File: src/rtl/arb_requester.sv
// Requester-side agent for a two-port round-robin arbiter: takes a burst job,
// holds a registered req until every beat is granted, pulses done, flags starvation.
module arb_requester #(
  parameter int LEN_W    = 4,
  parameter int MAX_WAIT = 15
) (
  input  logic             clk,
  input  logic             reset,
  input  logic             job_valid,
  input  logic [LEN_W-1:0] job_len,
  output logic             job_ready,
  output logic             req,
  input  logic             grant,
  output logic             beat,
  output logic [LEN_W-1:0] beats_left,
  output logic             done,
  output logic             starve
);

  localparam int WAIT_W = (MAX_WAIT < 2) ? 1 : $clog2(MAX_WAIT + 1);
  localparam logic [WAIT_W-1:0] WAIT_MAX = WAIT_W'(MAX_WAIT);

  typedef enum logic {IDLE, REQ} state_t;

  state_t            state;
  logic [WAIT_W-1:0] wait_cnt;
  logic [WAIT_W-1:0] wait_nxt;

  function automatic logic [WAIT_W-1:0] sat_inc(input logic [WAIT_W-1:0] v);
    return (v == WAIT_MAX) ? v : v + WAIT_W'(1);
  endfunction

  // The only grant-dependent combinational output; req itself is a flop.
  assign beat     = req & grant;
  assign wait_nxt = sat_inc(wait_cnt);

  always_ff @(posedge clk or posedge reset) begin
    if (reset) begin
      state      <= IDLE;
      req        <= 1'b0;
      job_ready  <= 1'b1;
      beats_left <= '0;
      done       <= 1'b0;
      wait_cnt   <= '0;
      starve     <= 1'b0;
    end else begin
      done <= 1'b0;
      case (state)
        IDLE: begin
          wait_cnt <= '0;
          starve   <= 1'b0;
          if (job_valid) begin
            if (job_len != '0) begin
              state      <= REQ;
              req        <= 1'b1;
              job_ready  <= 1'b0;
              beats_left <= job_len;
            end else begin
              // Zero-length job: acknowledged with done, never reaches the arbiter.
              done <= 1'b1;
            end
          end
        end
        REQ: begin
          if (grant) begin
            beats_left <= beats_left - LEN_W'(1);
            wait_cnt   <= '0;
            starve     <= 1'b0;
            if (beats_left == LEN_W'(1)) begin
              state     <= IDLE;
              req       <= 1'b0;
              job_ready <= 1'b1;
              done      <= 1'b1;
            end
          end else begin
            wait_cnt <= wait_nxt;
            starve   <= (wait_nxt == WAIT_MAX);
          end
        end
        default: begin
          state     <= IDLE;
          req       <= 1'b0;
          job_ready <= 1'b1;
        end
      endcase
    end
  end

endmodule

File: config.mk
export PLATFORM = ihp-sg13g2
export DESIGN_NAME = arb_requester
export DESIGN_NICKNAME = d
export VERILOG_FILES = /design/src/rtl/arb_requester.sv
export SDC_FILE = /design/constraint.sdc
export NUM_CORES = 1
export LEC_CHECK = 0
export ABC_AREA = 0
export BUFFER_PORTS_ARGS = -buffer_cell sg13g2_buf_2
export CORE_AREA = 30 30 93 96
export CTS_BUF_LIST = sg13g2_buf_4 sg13g2_buf_8
export CTS_CLUSTER_SIZE = 5
export DETAILED_ROUTE_END_ITERATION = 8
export DIE_AREA = 0 0 123 126
export HOLD_SLACK_MARGIN = 0.12
export PLACE_DENSITY = 0.56
export SKIP_CTS_REPAIR_TIMING = 1
export SYNTH_ARGS = -nofsm -noshare
export SYNTH_HDL_FRONTEND = slang
export SYNTH_SLANG_ARGS = --single-unit
File: constraint.sdc
create_clock -name clk -period 0.9 [get_ports clk]
set_clock_uncertainty 0.05 [all_clocks]
set_input_delay 0.18 -clock clk [delete_from_list [all_inputs] [get_ports clk]]
set_output_delay 0.18 -clock clk [all_outputs]
set_load 0.01 [all_outputs]
======== Word level (Yosys, flattened, before mapping) ========
Cells that the tools add are included.
cells by class
  $add $sub $neg .......................... 2
  eq/ne operators ......................... 7
  mux-type cells .......................... 29
  bitwise operators ....................... 2
  reduce and logical (&&, ||, !) cells .... 3
operators with widths
  kind                   count
  $mux W4                5
  $mux W1                17
  $pmux W4 S2            2
  $pmux W1 S2            5
  $eq A4 B4 Y1 const B   2
  $ne A2 B2 Y1 const B   3
  $add A4 B1 Y4 const B  1
  $eq A4 B1 Y1 const B   1
  $reduce_and A4 Y1      1
  $reduce_bool A4 Y1     1
  $sub A4 B1 Y4 const B  1
  $reduce_and A3 Y1      1
  $ne A2 B1 Y1 const B   1
  $and A1 B1 Y1          1
  $not A1 Y1             1
word-level totals
  register bits ........................... 13
  bits of input ports ..................... 8
  output and inout bits ................... 9

======== Depth between registers and ports, before layout ========
Gate-level depths: netlist (run 1).
  word-level depth ........................ 5
  mapped depth ............................ 4

======== Worst setup path after synthesis (run 1) ========
Ideal clock, no wire load.
  path type ............................... register to register
  from .................................... reg beats_left[1]
  to ...................................... reg beats_left[3]
  setup time .............................. 0.123 ns
  data arrival time ....................... 0.590 ns
  data required time ...................... 0.727 ns
  slack ................................... 0.138 ns
  stages on the path, launching flop included .. 5
  path buffers ............................ 0
  path through ............................ dfrbpq_1 nor3_1 nand4_1 o21ai_1 nor3_1
between the ends
  cells in the longest elaborated chain, start to end .. 3
ends and longest elaborated chain
  what                    RTL line  text
  start, declared         15        output logic [LEN_W-1:0] beats_left,
  start signal, assigned  57        beats_left <= job_len;
  start signal, assigned  66        beats_left <= beats_left - LEN_W'(1);
  $sub A4 B1 Y4           66
  $mux W4                 65        if (grant) begin
  $pmux W4 S2             48        case (state)
No other way between the ends. The select of a mux whose other input is x is not followed.
A chain may end at the register's enable or synchronous reset.

======== Final worst setup path (run 1) ========
  from .................................... reg beats_left[1]
  to ...................................... out beats_left[1]
No word-level cell between the ends.

==> results of run 1 <==
[power by group]
part / internal, mW / switching (mW) / total (mW)
clock: 0.126 / 0.119 / 0.245
sequential: 1.04 / 0.105 / 1.14
combinational: 0.247 / 0.257 / 0.505
[worst reg2reg max path: stages, from the launching register on]
cell and delay [ns]:
dfrbpq_1 0.24, nor3_1 0.14, nand4_1 0.14, o21ai_1 0.06, nor3_1 0.05
[cell type report]
class | instances | area (µm²) | area share
Multi-Input combinational cell | 46 | 470 | 0.331
Inverter | 7 | 38.1 | 0.0269
Timing Repair Buffer | 26 | 221 | 0.156
Sequential cell | 13 | 640 | 0.451
Clock buffer | 3 | 43.5 | 0.0307
Clock inverter | 1 | 5.44 | 0.00384
[worst paths after layout]
| check | start | to | slack (ns) | cells after the start |
|---|---|---|---|---|
| setup / recovery | beats_left[1]$_DFFE_PP0P_ | beats_left[1] | 0.08 | 2 |
| hold / removal | job_len[3] | beats_left[3]$_DFFE_PP0P_ | 0.19 | 3 |
| setup reg to reg | beats_left[2]$_DFFE_PP0P_ | beats_left[3]$_DFFE_PP0P_ | 0.11 | 4 |
| hold reg to reg | job_ready$_DFFE_PP1P_ | job_ready$_DFFE_PP1P_ | 0.25 | 2 |
| max in group asynchronous | reset | job_ready$_DFFE_PP1P_ | 0.36 | 3 |
| min in group asynchronous | reset | wait_cnt[0]$_DFF_PP0_ | 0.28 | 2 |
[kinds of logic after synthesis]
kind of cell	synth area share
muxes	0.0157
AOI/OAI and AO/OA	0.132
and+or+nand+nor	0.222
buffers and inverters	0.0409
DFF	0.552
xor gates and xnor gates	0.0377
[layout by cell type (no fill, tap or decap)]
cell type  netlist  final
a21oi_1         10     10
a221oi_1         3      3
and2_1           1      1
buf_1            0      8
buf_2            1     18
buf_4            0      3
dfrbpq_1        13     11
dfrbpq_2         0      2
inv_1            7      8
mux2_1           1      1
nand2_1          3      3
nand2_2          1      1
nand2b_1         5      5
nand3_1          2      2
nand4_1          1      1
nor2_1           3      3
nor2b_1          1      1
nor3_1           8      8
nor4_2           1      1
o21ai_1          2      2
or4_1            1      1
xnor2_1          2      2
xor2_1           1      1
[metrics by stage]
stage           util  hold WS [ns]  power, mW  instance area, µm²  setup slack [ns]
2_1_floorplan      -         0.239       1.42                1150             0.138
3_3_place_gp   0.341         0.238       1.66                1370           0.00909
3_5_place_dp   0.341         0.247       1.67                1370            0.0162
4_1_cts        0.353         0.188       1.92                1420            0.0274
5_1_grt        0.354         0.201       2.01                1420            0.0215
6_report       0.354         0.188       1.89                1420            0.0810
[synth_stat cells]
master | instances | area share
buf_2 | 1 | 0.0079
nor4_2 | 1 | 0.019
a221oi_1 | 3 | 0.038
xnor2_1 | 2 | 0.025
nor3_1 | 8 | 0.063
and2_1 | 1 | 0.0079
mux2_1 | 1 | 0.016
o21ai_1 | 2 | 0.016
or4_1 | 1 | 0.013
nand2_1 | 3 | 0.019
nor2_1 | 3 | 0.019
nand2_2 | 1 | 0.0094
nand3_1 | 2 | 0.016
nand2b_1 | 5 | 0.039
nand4_1 | 1 | 0.0094
a21oi_1 | 10 | 0.079
dfrbpq_1 | 13 | 0.55
xor2_1 | 1 | 0.013
nor2b_1 | 1 | 0.0079
inv_1 | 7 | 0.033
[metal layers]
metal | share of wire | track usage | wire (µm) | vias to the layer above
Metal1 | - | - | - | 302
Metal2 | 0.43 | 0.0430 | 969 | 251
Metal5 | 0 | 0 | 0 | -
Metal3 | 0.56 | 0.0416 | 1280 | 5
Metal4 | 0.011 | 0 | 24 | 0
[state kept, by name, summed over array words and instances, names as in the netlist]
| name | flops |
|---|---|
| job_ready | 1 |
| wait_cnt | 4 |
| req | 1 |
| state | 1 |
| beats_left | 4 |
| done | 1 |
| starve | 1 |
==> impl_metrics.ini, run 1 <==
[drt]
postRouteWirelength_mm = 2.27
wl_per_cell_um = 23.6
initialDrtViolationCount = 34
drc_errors = 0
num_vias = 558
via_per_inst = 5.81
drt_pass1_iterations = 3
drtAntennaViolNets = 0

[timing]
worst_pin_slew_ns = 0.185
post-route-period-util = 0.910
tns_ns = 0
layout_min_cycle_time_ns = 0.819
final-hold-violation-count = 0
fmax_mhz = 1220
finalSetupViolCount = 0
drv_fanout = 0
rsz0062_at_grt = false
slew_headroom = 0.926
finalMaxSlewViolations = 0

[synthesis]
yosysSeqAreaShare = 0.552
synth.avg_cell_area_um2 = 17.2
synth.distinct_cells = 20
synth.ff_latch_count = 13
synth_cells = 67
syn_nets = 75
syn_area_um2 = 1150
yosysWarnings = 1

[die]
placementRows = 17
nWellTaps = 0
die_x_um = 123
die-area_um2 = 15500
coreArea_um2 = 4010
io_pins = 17
die_h_um = 126
start_util = 0.288

[layout]
layout.cells.non_filler = 96
area_delta_synth_final_pct = 23.0
nFillCells = 272
drive_gt1_frac = 0.260
final_nets = 105
antenna_cells = 0

[power_and_ir_drop]
leakagePower_nw = 167
irDropWorstVdd_mv = 10.6
p_per_area_nw_per_um2 = 1330

[clock_tree]
cts_max_level = 1
max-clock-path-buffers = 2
clk_pin_slew_ns = 0.05
ctsRootBufferMaster = buf_4
cts_sinks = 13
numCtsBuffers = 3
clk_latency_ns = 0.17
cts_tree = built

[global_routing]
grt_util_all_layers = 0.0212
grt_overflow_total = 0
grt_pass1_vias = 598
antenna_found_initial = 0
grt_max_degree = 8
grt_pass1_wl_mm = 3.59

[worst_setup_path]
cp_data_required_time_ns = 0.67
critical-path-top-delay-family = flip-flops
path_buf_inv = 2
worst-setup-path-type = register to output port
critPathCaptureType = output port
path_max_fanout = 4
arrival_ns = 0.59
slowest_delay_ns = 0.21
cp-start-kind = register
crit_path_top_delay_cell = dfrbpq_2
crit_chain = buf_1 -> buf_2

[job]
drv_cap = 0

[placement]
dp_hpwl_mm = 1.86
gp_congestion = 0.534
placed_cells_incl_taps = 92
io_buffers = 16

[outcome]
status = finished, final reports clean

[worst_hold_path]
hold_class = primary input to register
Power figures use the tool's default switching activity.
==> run 2: changes to the inputs <==
--- a/config.mk
+++ b/config.mk
@@ -14,6 +14,7 @@
 export DIE_AREA = 0 0 123 126
 export HOLD_SLACK_MARGIN = 0.12
 export PLACE_DENSITY = 0.56
+export SETUP_SLACK_MARGIN = 0.1
 export SKIP_CTS_REPAIR_TIMING = 1
 export SYNTH_ARGS = -nofsm -noshare
 export SYNTH_HDL_FRONTEND = slang
==> run 2 against run 1 <==
  * Final cell count up 4.2%
  * Hold slack got worse by 0.00075 ns
  * Maximum frequency up 3.7%
  * Combinational power up 33%
  * Setup slack improved by 0.029 ns
  * Critical endpoint is now beats_left[0]
  * Die area unchanged
  * Wire length rose by 2.7%
  * Critical path type unchanged
  * Design area increased by 7.8%
  * Global-route usage is the same
  * Register-to-register slack about the same
  * Largest power group unchanged
  * Highest routed layer unchanged
  * Critical path depth is the same
  * Sequential power hardly changed
==> impl_metrics.ini, run 2 (synthesized netlist as in run 1, its figures left out) <==
[clock_tree]
max-clock-path-buffers = 2
ctsRootBufferMaster = buf_4
clk_latency_ns = 0.17
cts_sinks = 13
numCtsBuffers = 3
clk_pin_slew_ns = 0.04
cts_tree = built
cts_max_level = 1

[placement]
placed_cell_area_um2 = 1370
gp_congestion = 0.534
dp_hpwl_mm = 1.86
io_buffers = 16
placed_cells_incl_taps = 92

[drt]
drtAntennaViolNets = 0
postRouteWirelength_mm = 2.33
wl_per_cell_um = 23.3
initialDrtViolationCount = 25
drt_pass1_iterations = 2
routed-wl-metal4_um = 9
num_vias = 559
metal2Wirelength_mm = 1.02
drc_errors = 0
via_per_inst = 5.59
metal3_length_mm = 1.30

[die]
placementRows = 17
die_h_um = 126
die_x_um = 123
nWellTaps = 0
die-area_um2 = 15500
io_pins = 17
start_util = 0.288
coreArea_um2 = 4010

[worst_setup_path]
path_max_fanout = 5
arrival_ns = 0.56
worst-setup-path-type = register to output port
path_common_cell = buf_8
crit_chain = buf_8 -> buf_8
ff2ff_path_depth = 3
cp-start-kind = register
slowest_delay_ns = 0.23
critPathCaptureType = output port
crit_path_top_delay_cell = dfrbpq_2
cp_data_required_time_ns = 0.67

[timing]
drv_fanout = 0
slew_headroom = 0.925
finalSetupViolCount = 0
tns_ns = 0
post-route-period-util = 0.878
finalMaxSlewViolations = 0
fmax_mhz = 1270
layout_min_cycle_time_ns = 0.790
final-hold-violation-count = 0
rsz0062_at_grt = true
worst_pin_slew_ns = 0.189

[global_routing]
grt_util_all_layers = 0.0212
grt_pass1_wl_mm = 3.59
grt_pass1_vias = 598
antenna_found_initial = 0
grt_overflow_total = 0
grt_max_degree = 8

[layout]
final_cell_mix = buf_2 (18), a21oi_1 (10), inv_1 (8), dfrbpq_1 (8), buf_1 (8)
nFillCells = 267
antenna_cells = 0
fin_area_um2 = 1530
top_regs = beats_left x4, wait_cnt x4
layout.cells.non_filler = 100
final_nets = 109
layout_commonest_cell = buf_2
area_delta_synth_final_pct = 32.5
drive_gt1_frac = 0.340

[worst_hold_path]
hold_class = primary input to register
hold_depth = 3

[job]
drv_cap = 0

[outcome]
status = finished, final reports clean

[power_and_ir_drop]
irDropWorstVdd_mv = 13.5
leakagePower_nw = 162
p_per_area_nw_per_um2 = 1360
## run 2: cell types whose count changed in the layout (fill, tap and decap cells not counted), sizes merged
cell / change
buf: +4
## run 2: worst paths after layout
path	start	endpoint	slack (ns)
worst max-delay path	beats_left[0]$_DFFE_PP0P_	beats_left[0]	0.11
worst min-delay path	job_len[0]	beats_left[0]$_DFFE_PP0P_	0.19
worst max register to register	beats_left[0]$_DFFE_PP0P_	done$_DFF_PP0_	0.12
worst min register to register	job_ready$_DFFE_PP1P_	job_ready$_DFFE_PP1P_	0.25
max in group asynchronous	reset	job_ready$_DFFE_PP1P_	0.35
min in group asynchronous	reset	wait_cnt[0]$_DFF_PP0_	0.29
## run 2: layer usage
layer   share of wire  GRT usage
Metal2           0.44     0.0430
Metal3           0.56     0.0416
Metal4         0.0039          0
Metal5              0          0
## run 2: per-stage QoR
step / power, mW / hold WS (ns) / util / worst slack, ns
after global routing: 2.21 / 0.195 / 0.381 / 0.0678
after detailed placement: 1.67 / 0.247 / 0.341 / 0.0162
after floorplan: 1.42 / 0.239 / - / 0.138
after global placement: 1.66 / 0.238 / 0.341 / 0.00909
final: 2.08 / 0.188 / 0.381 / 0.110
after CTS: 1.92 / 0.188 / 0.353 / 0.0274
## run 2: layout make-up
cell class              instances  area, µm²  share of cell area
clock buffers                   3       43.5              0.0285
repair buffers                 30        316               0.206
clock inverters                 1       5.44             0.00356
flip-flops and latches         13        646               0.422
multi-input cells              46        481               0.314
inverters                       7       38.1              0.0249
## run 2: power by group
| part | total [mW] | internal [mW] | switching, mW |
|---|---|---|---|
| combinational | 0.673 | 0.388 | 0.286 |
| clock | 0.244 | 0.126 | 0.118 |
| sequential | 1.17 | 1.05 | 0.117 |
| total | 2.08 | 1.56 | 0.520 |
## run 2: critical path: cells and delay by family, from the launching register on
kind     cells  cell delay, ns
buf+inv      2            0.15
flops        1            0.23
==> run 3: changes to the inputs <==
--- a/config.mk
+++ b/config.mk
@@ -6,14 +6,16 @@
 export NUM_CORES = 1
 export LEC_CHECK = 0
 export ABC_AREA = 0
-export BUFFER_PORTS_ARGS = -buffer_cell sg13g2_buf_2
 export CORE_AREA = 30 30 93 96
 export CTS_BUF_LIST = sg13g2_buf_4 sg13g2_buf_8
 export CTS_CLUSTER_SIZE = 5
 export DETAILED_ROUTE_END_ITERATION = 8
 export DIE_AREA = 0 0 123 126
+export DONT_BUFFER_PORTS = 1
+export GPL_ROUTABILITY_DRIVEN = 0
+export GPL_TIMING_DRIVEN = 0
 export HOLD_SLACK_MARGIN = 0.12
-export PLACE_DENSITY = 0.56
+export PLACE_DENSITY = 0.51
 export SETUP_SLACK_MARGIN = 0.1
 export SKIP_CTS_REPAIR_TIMING = 1
 export SYNTH_ARGS = -nofsm -noshare
==> run 3 against run 2 <==
  * Wire length is 11% lower
  * Register-to-register slack worse by 0.02 ns
  * Global-route usage shrank 0.17 points
  * Flip-flop and latch count stayed put
  * Setup slack worse by 0.014 ns
  * Non-clock buffer count fell by 25
  * Largest cell class unchanged
==> impl_metrics.ini, run 3 (synthesized netlist as in run 1, its figures left out) <==
[outcome]
status = finished, final reports clean

[job]
drv_cap = 0

[power_and_ir_drop]
leakagePower_nw = 177
switching_share = 0.253
seqPwrFrac = 0.685
irDropWorstVdd_mv = 7.55
p_sw_mw = 0.454
p_clk_frac = 0.133
internal_power_mw = 1.34
p_per_area_nw_per_um2 = 1430
comb_power_share = 0.183

[layout]
drive_gt1_frac = 0.173
top_regs = beats_left x4, wait_cnt x4
layout_commonest_cell = a21oi_1
layout.cells.non_filler = 75
post-route-util = 0.314
antenna_cells = 0
final_cell_mix = a21oi_1 (10), dfrbpq_1 (9), inv_1 (8)
multi_input_area_um2 = 481
area_delta_synth_final_pct = 8.96
fin_area_um2 = 1260
seq_area_um2 = 644
final_nets = 84
nFillCells = 267

[drt]
num_vias = 470
wl_per_cell_um = 27.6
via_per_inst = 6.27
initialDrtViolationCount = 20
drt_pass1_iterations = 4
drtAntennaViolNets = 0
drc_errors = 0
postRouteWirelength_mm = 2.07

[timing]
worst_pin_slew_ns = 0.221
slew_headroom = 0.912
tns_ns = 0
post-route-period-util = 0.894
final-hold-violation-count = 0
layout_min_cycle_time_ns = 0.804
rsz0062_at_grt = true
drv_fanout = 0
fmax_mhz = 1240
finalMaxSlewViolations = 0
holdWs_ns = 0.0870
finalSetupViolCount = 0

[die]
die-area_um2 = 15500
die_x_um = 123
nWellTaps = 0
io_pins = 17
start_util = 0.288
coreArea_um2 = 4010
placementRows = 17
die_h_um = 126

[global_routing]
antenna_found_initial = 0
grt_pass1_vias = 512
grt_pass1_wl_mm = 3.23
grt_util_all_layers = 0.0195
grt_overflow_total = 0
grt_max_degree = 9

[clock_tree]
numCtsBuffers = 3
max-clock-path-buffers = 2
cts_sinks = 13
clk_latency_ns = 0.17
cts_max_level = 1
ctsRootBufferMaster = buf_4
cts_tree = built
clk_pin_slew_ns = 0.05

[worst_setup_path]
worst-setup-path-type = register to register
critical-path-top-delay-family = buffers and inverters
crit_chain = buf_2 -> buf_4 -> inv_1 -> nor3_1 -> nor3_1
path_max_fanout = 8
path_common_cell = nor3_1
path_buf_inv = 3
cp-start-kind = register
crit_path_top_delay_cell = dfrbpq_1
arrival_ns = 0.81
slowest_delay_ns = 0.21
cp_data_required_time_ns = 0.91
critPathCaptureType = register

[placement]
placed_cells_incl_taps = 70
io_buffers = 0
placed_cell_area_um2 = 1180
dp_hpwl_mm = 1.70

[worst_hold_path]
hold_class = primary input to register
==> run 3: per-stage QoR <==
step | setup slack (ns) | total power [mW]
after global routing | 0.0507 | 1.90
final | 0.0956 | 1.79
after detailed placement | 0.0440 | 1.53
after CTS | 0.0211 | 1.77
after global placement | 0.0411 | 1.52
after floorplan | 0.138 | 1.42
==> run 3: final cells by class <==
cell class / count / area share
sequential: 13 / 0.512
clock inverter: 1 / 0.00433
timing repair buffer: 4 / 0.0289
buffer: 1 / 0.00722
inverter: 7 / 0.0303
clock buffer: 3 / 0.0346
multi-input combinational: 46 / 0.382
==> run 3: per-layer routing <==
| layer | wire length (µm) | up-vias | GRT usage | share of wire |
|---|---|---|---|---|
| Metal1 | - | 261 | - | - |
| Metal2 | 837 | 207 | 0.0335 | 0.40 |
| Metal3 | 1220 | 2 | 0.0428 | 0.59 |
| Metal4 | 7 | 0 | 0 | 0.0034 |
| Metal5 | 0 | - | 0 | 0 |
==> run 3: worst register-to-register path, delay by kind of cell (launching register included) <==
kind / cells / stage delay, ns
buf+inv: 3 / 0.25
simple gates: 2 / 0.17
flops: 1 / 0.21
==> run 3: final timing paths <==
kind / startpoint / endpoint / slack [ns] / cells after the start
worst max register to register: state$_DFF_PP0_ / beats_left[3]$_DFFE_PP0P_ / 0.1 / 5
worst min register to register: wait_cnt[3]$_DFF_PP0_ / wait_cnt[3]$_DFF_PP0_ / 0.27 / 2
worst min-delay path: job_valid / state$_DFF_PP0_ / 0.09 / 2
max in group asynchronous: reset / done$_DFF_PP0_ / 0.42 / 2
min in group asynchronous: reset / wait_cnt[0]$_DFF_PP0_ / 0.27 / 2
worst max-delay path: state$_DFF_PP0_ / beats_left[3]$_DFFE_PP0P_ / 0.1 / 5
==> run 3: power by group through the flow <==
stage	sequential, mW	combinational [mW]	clock [mW]
3_3_place_gp	1.22	0.300	0
6_report	1.23	0.328	0.238
5_1_grt	1.25	0.376	0.273
4_1_cts	1.21	0.315	0.248
2_1_floorplan	1.16	0.255	0
3_5_place_dp	1.22	0.313	0
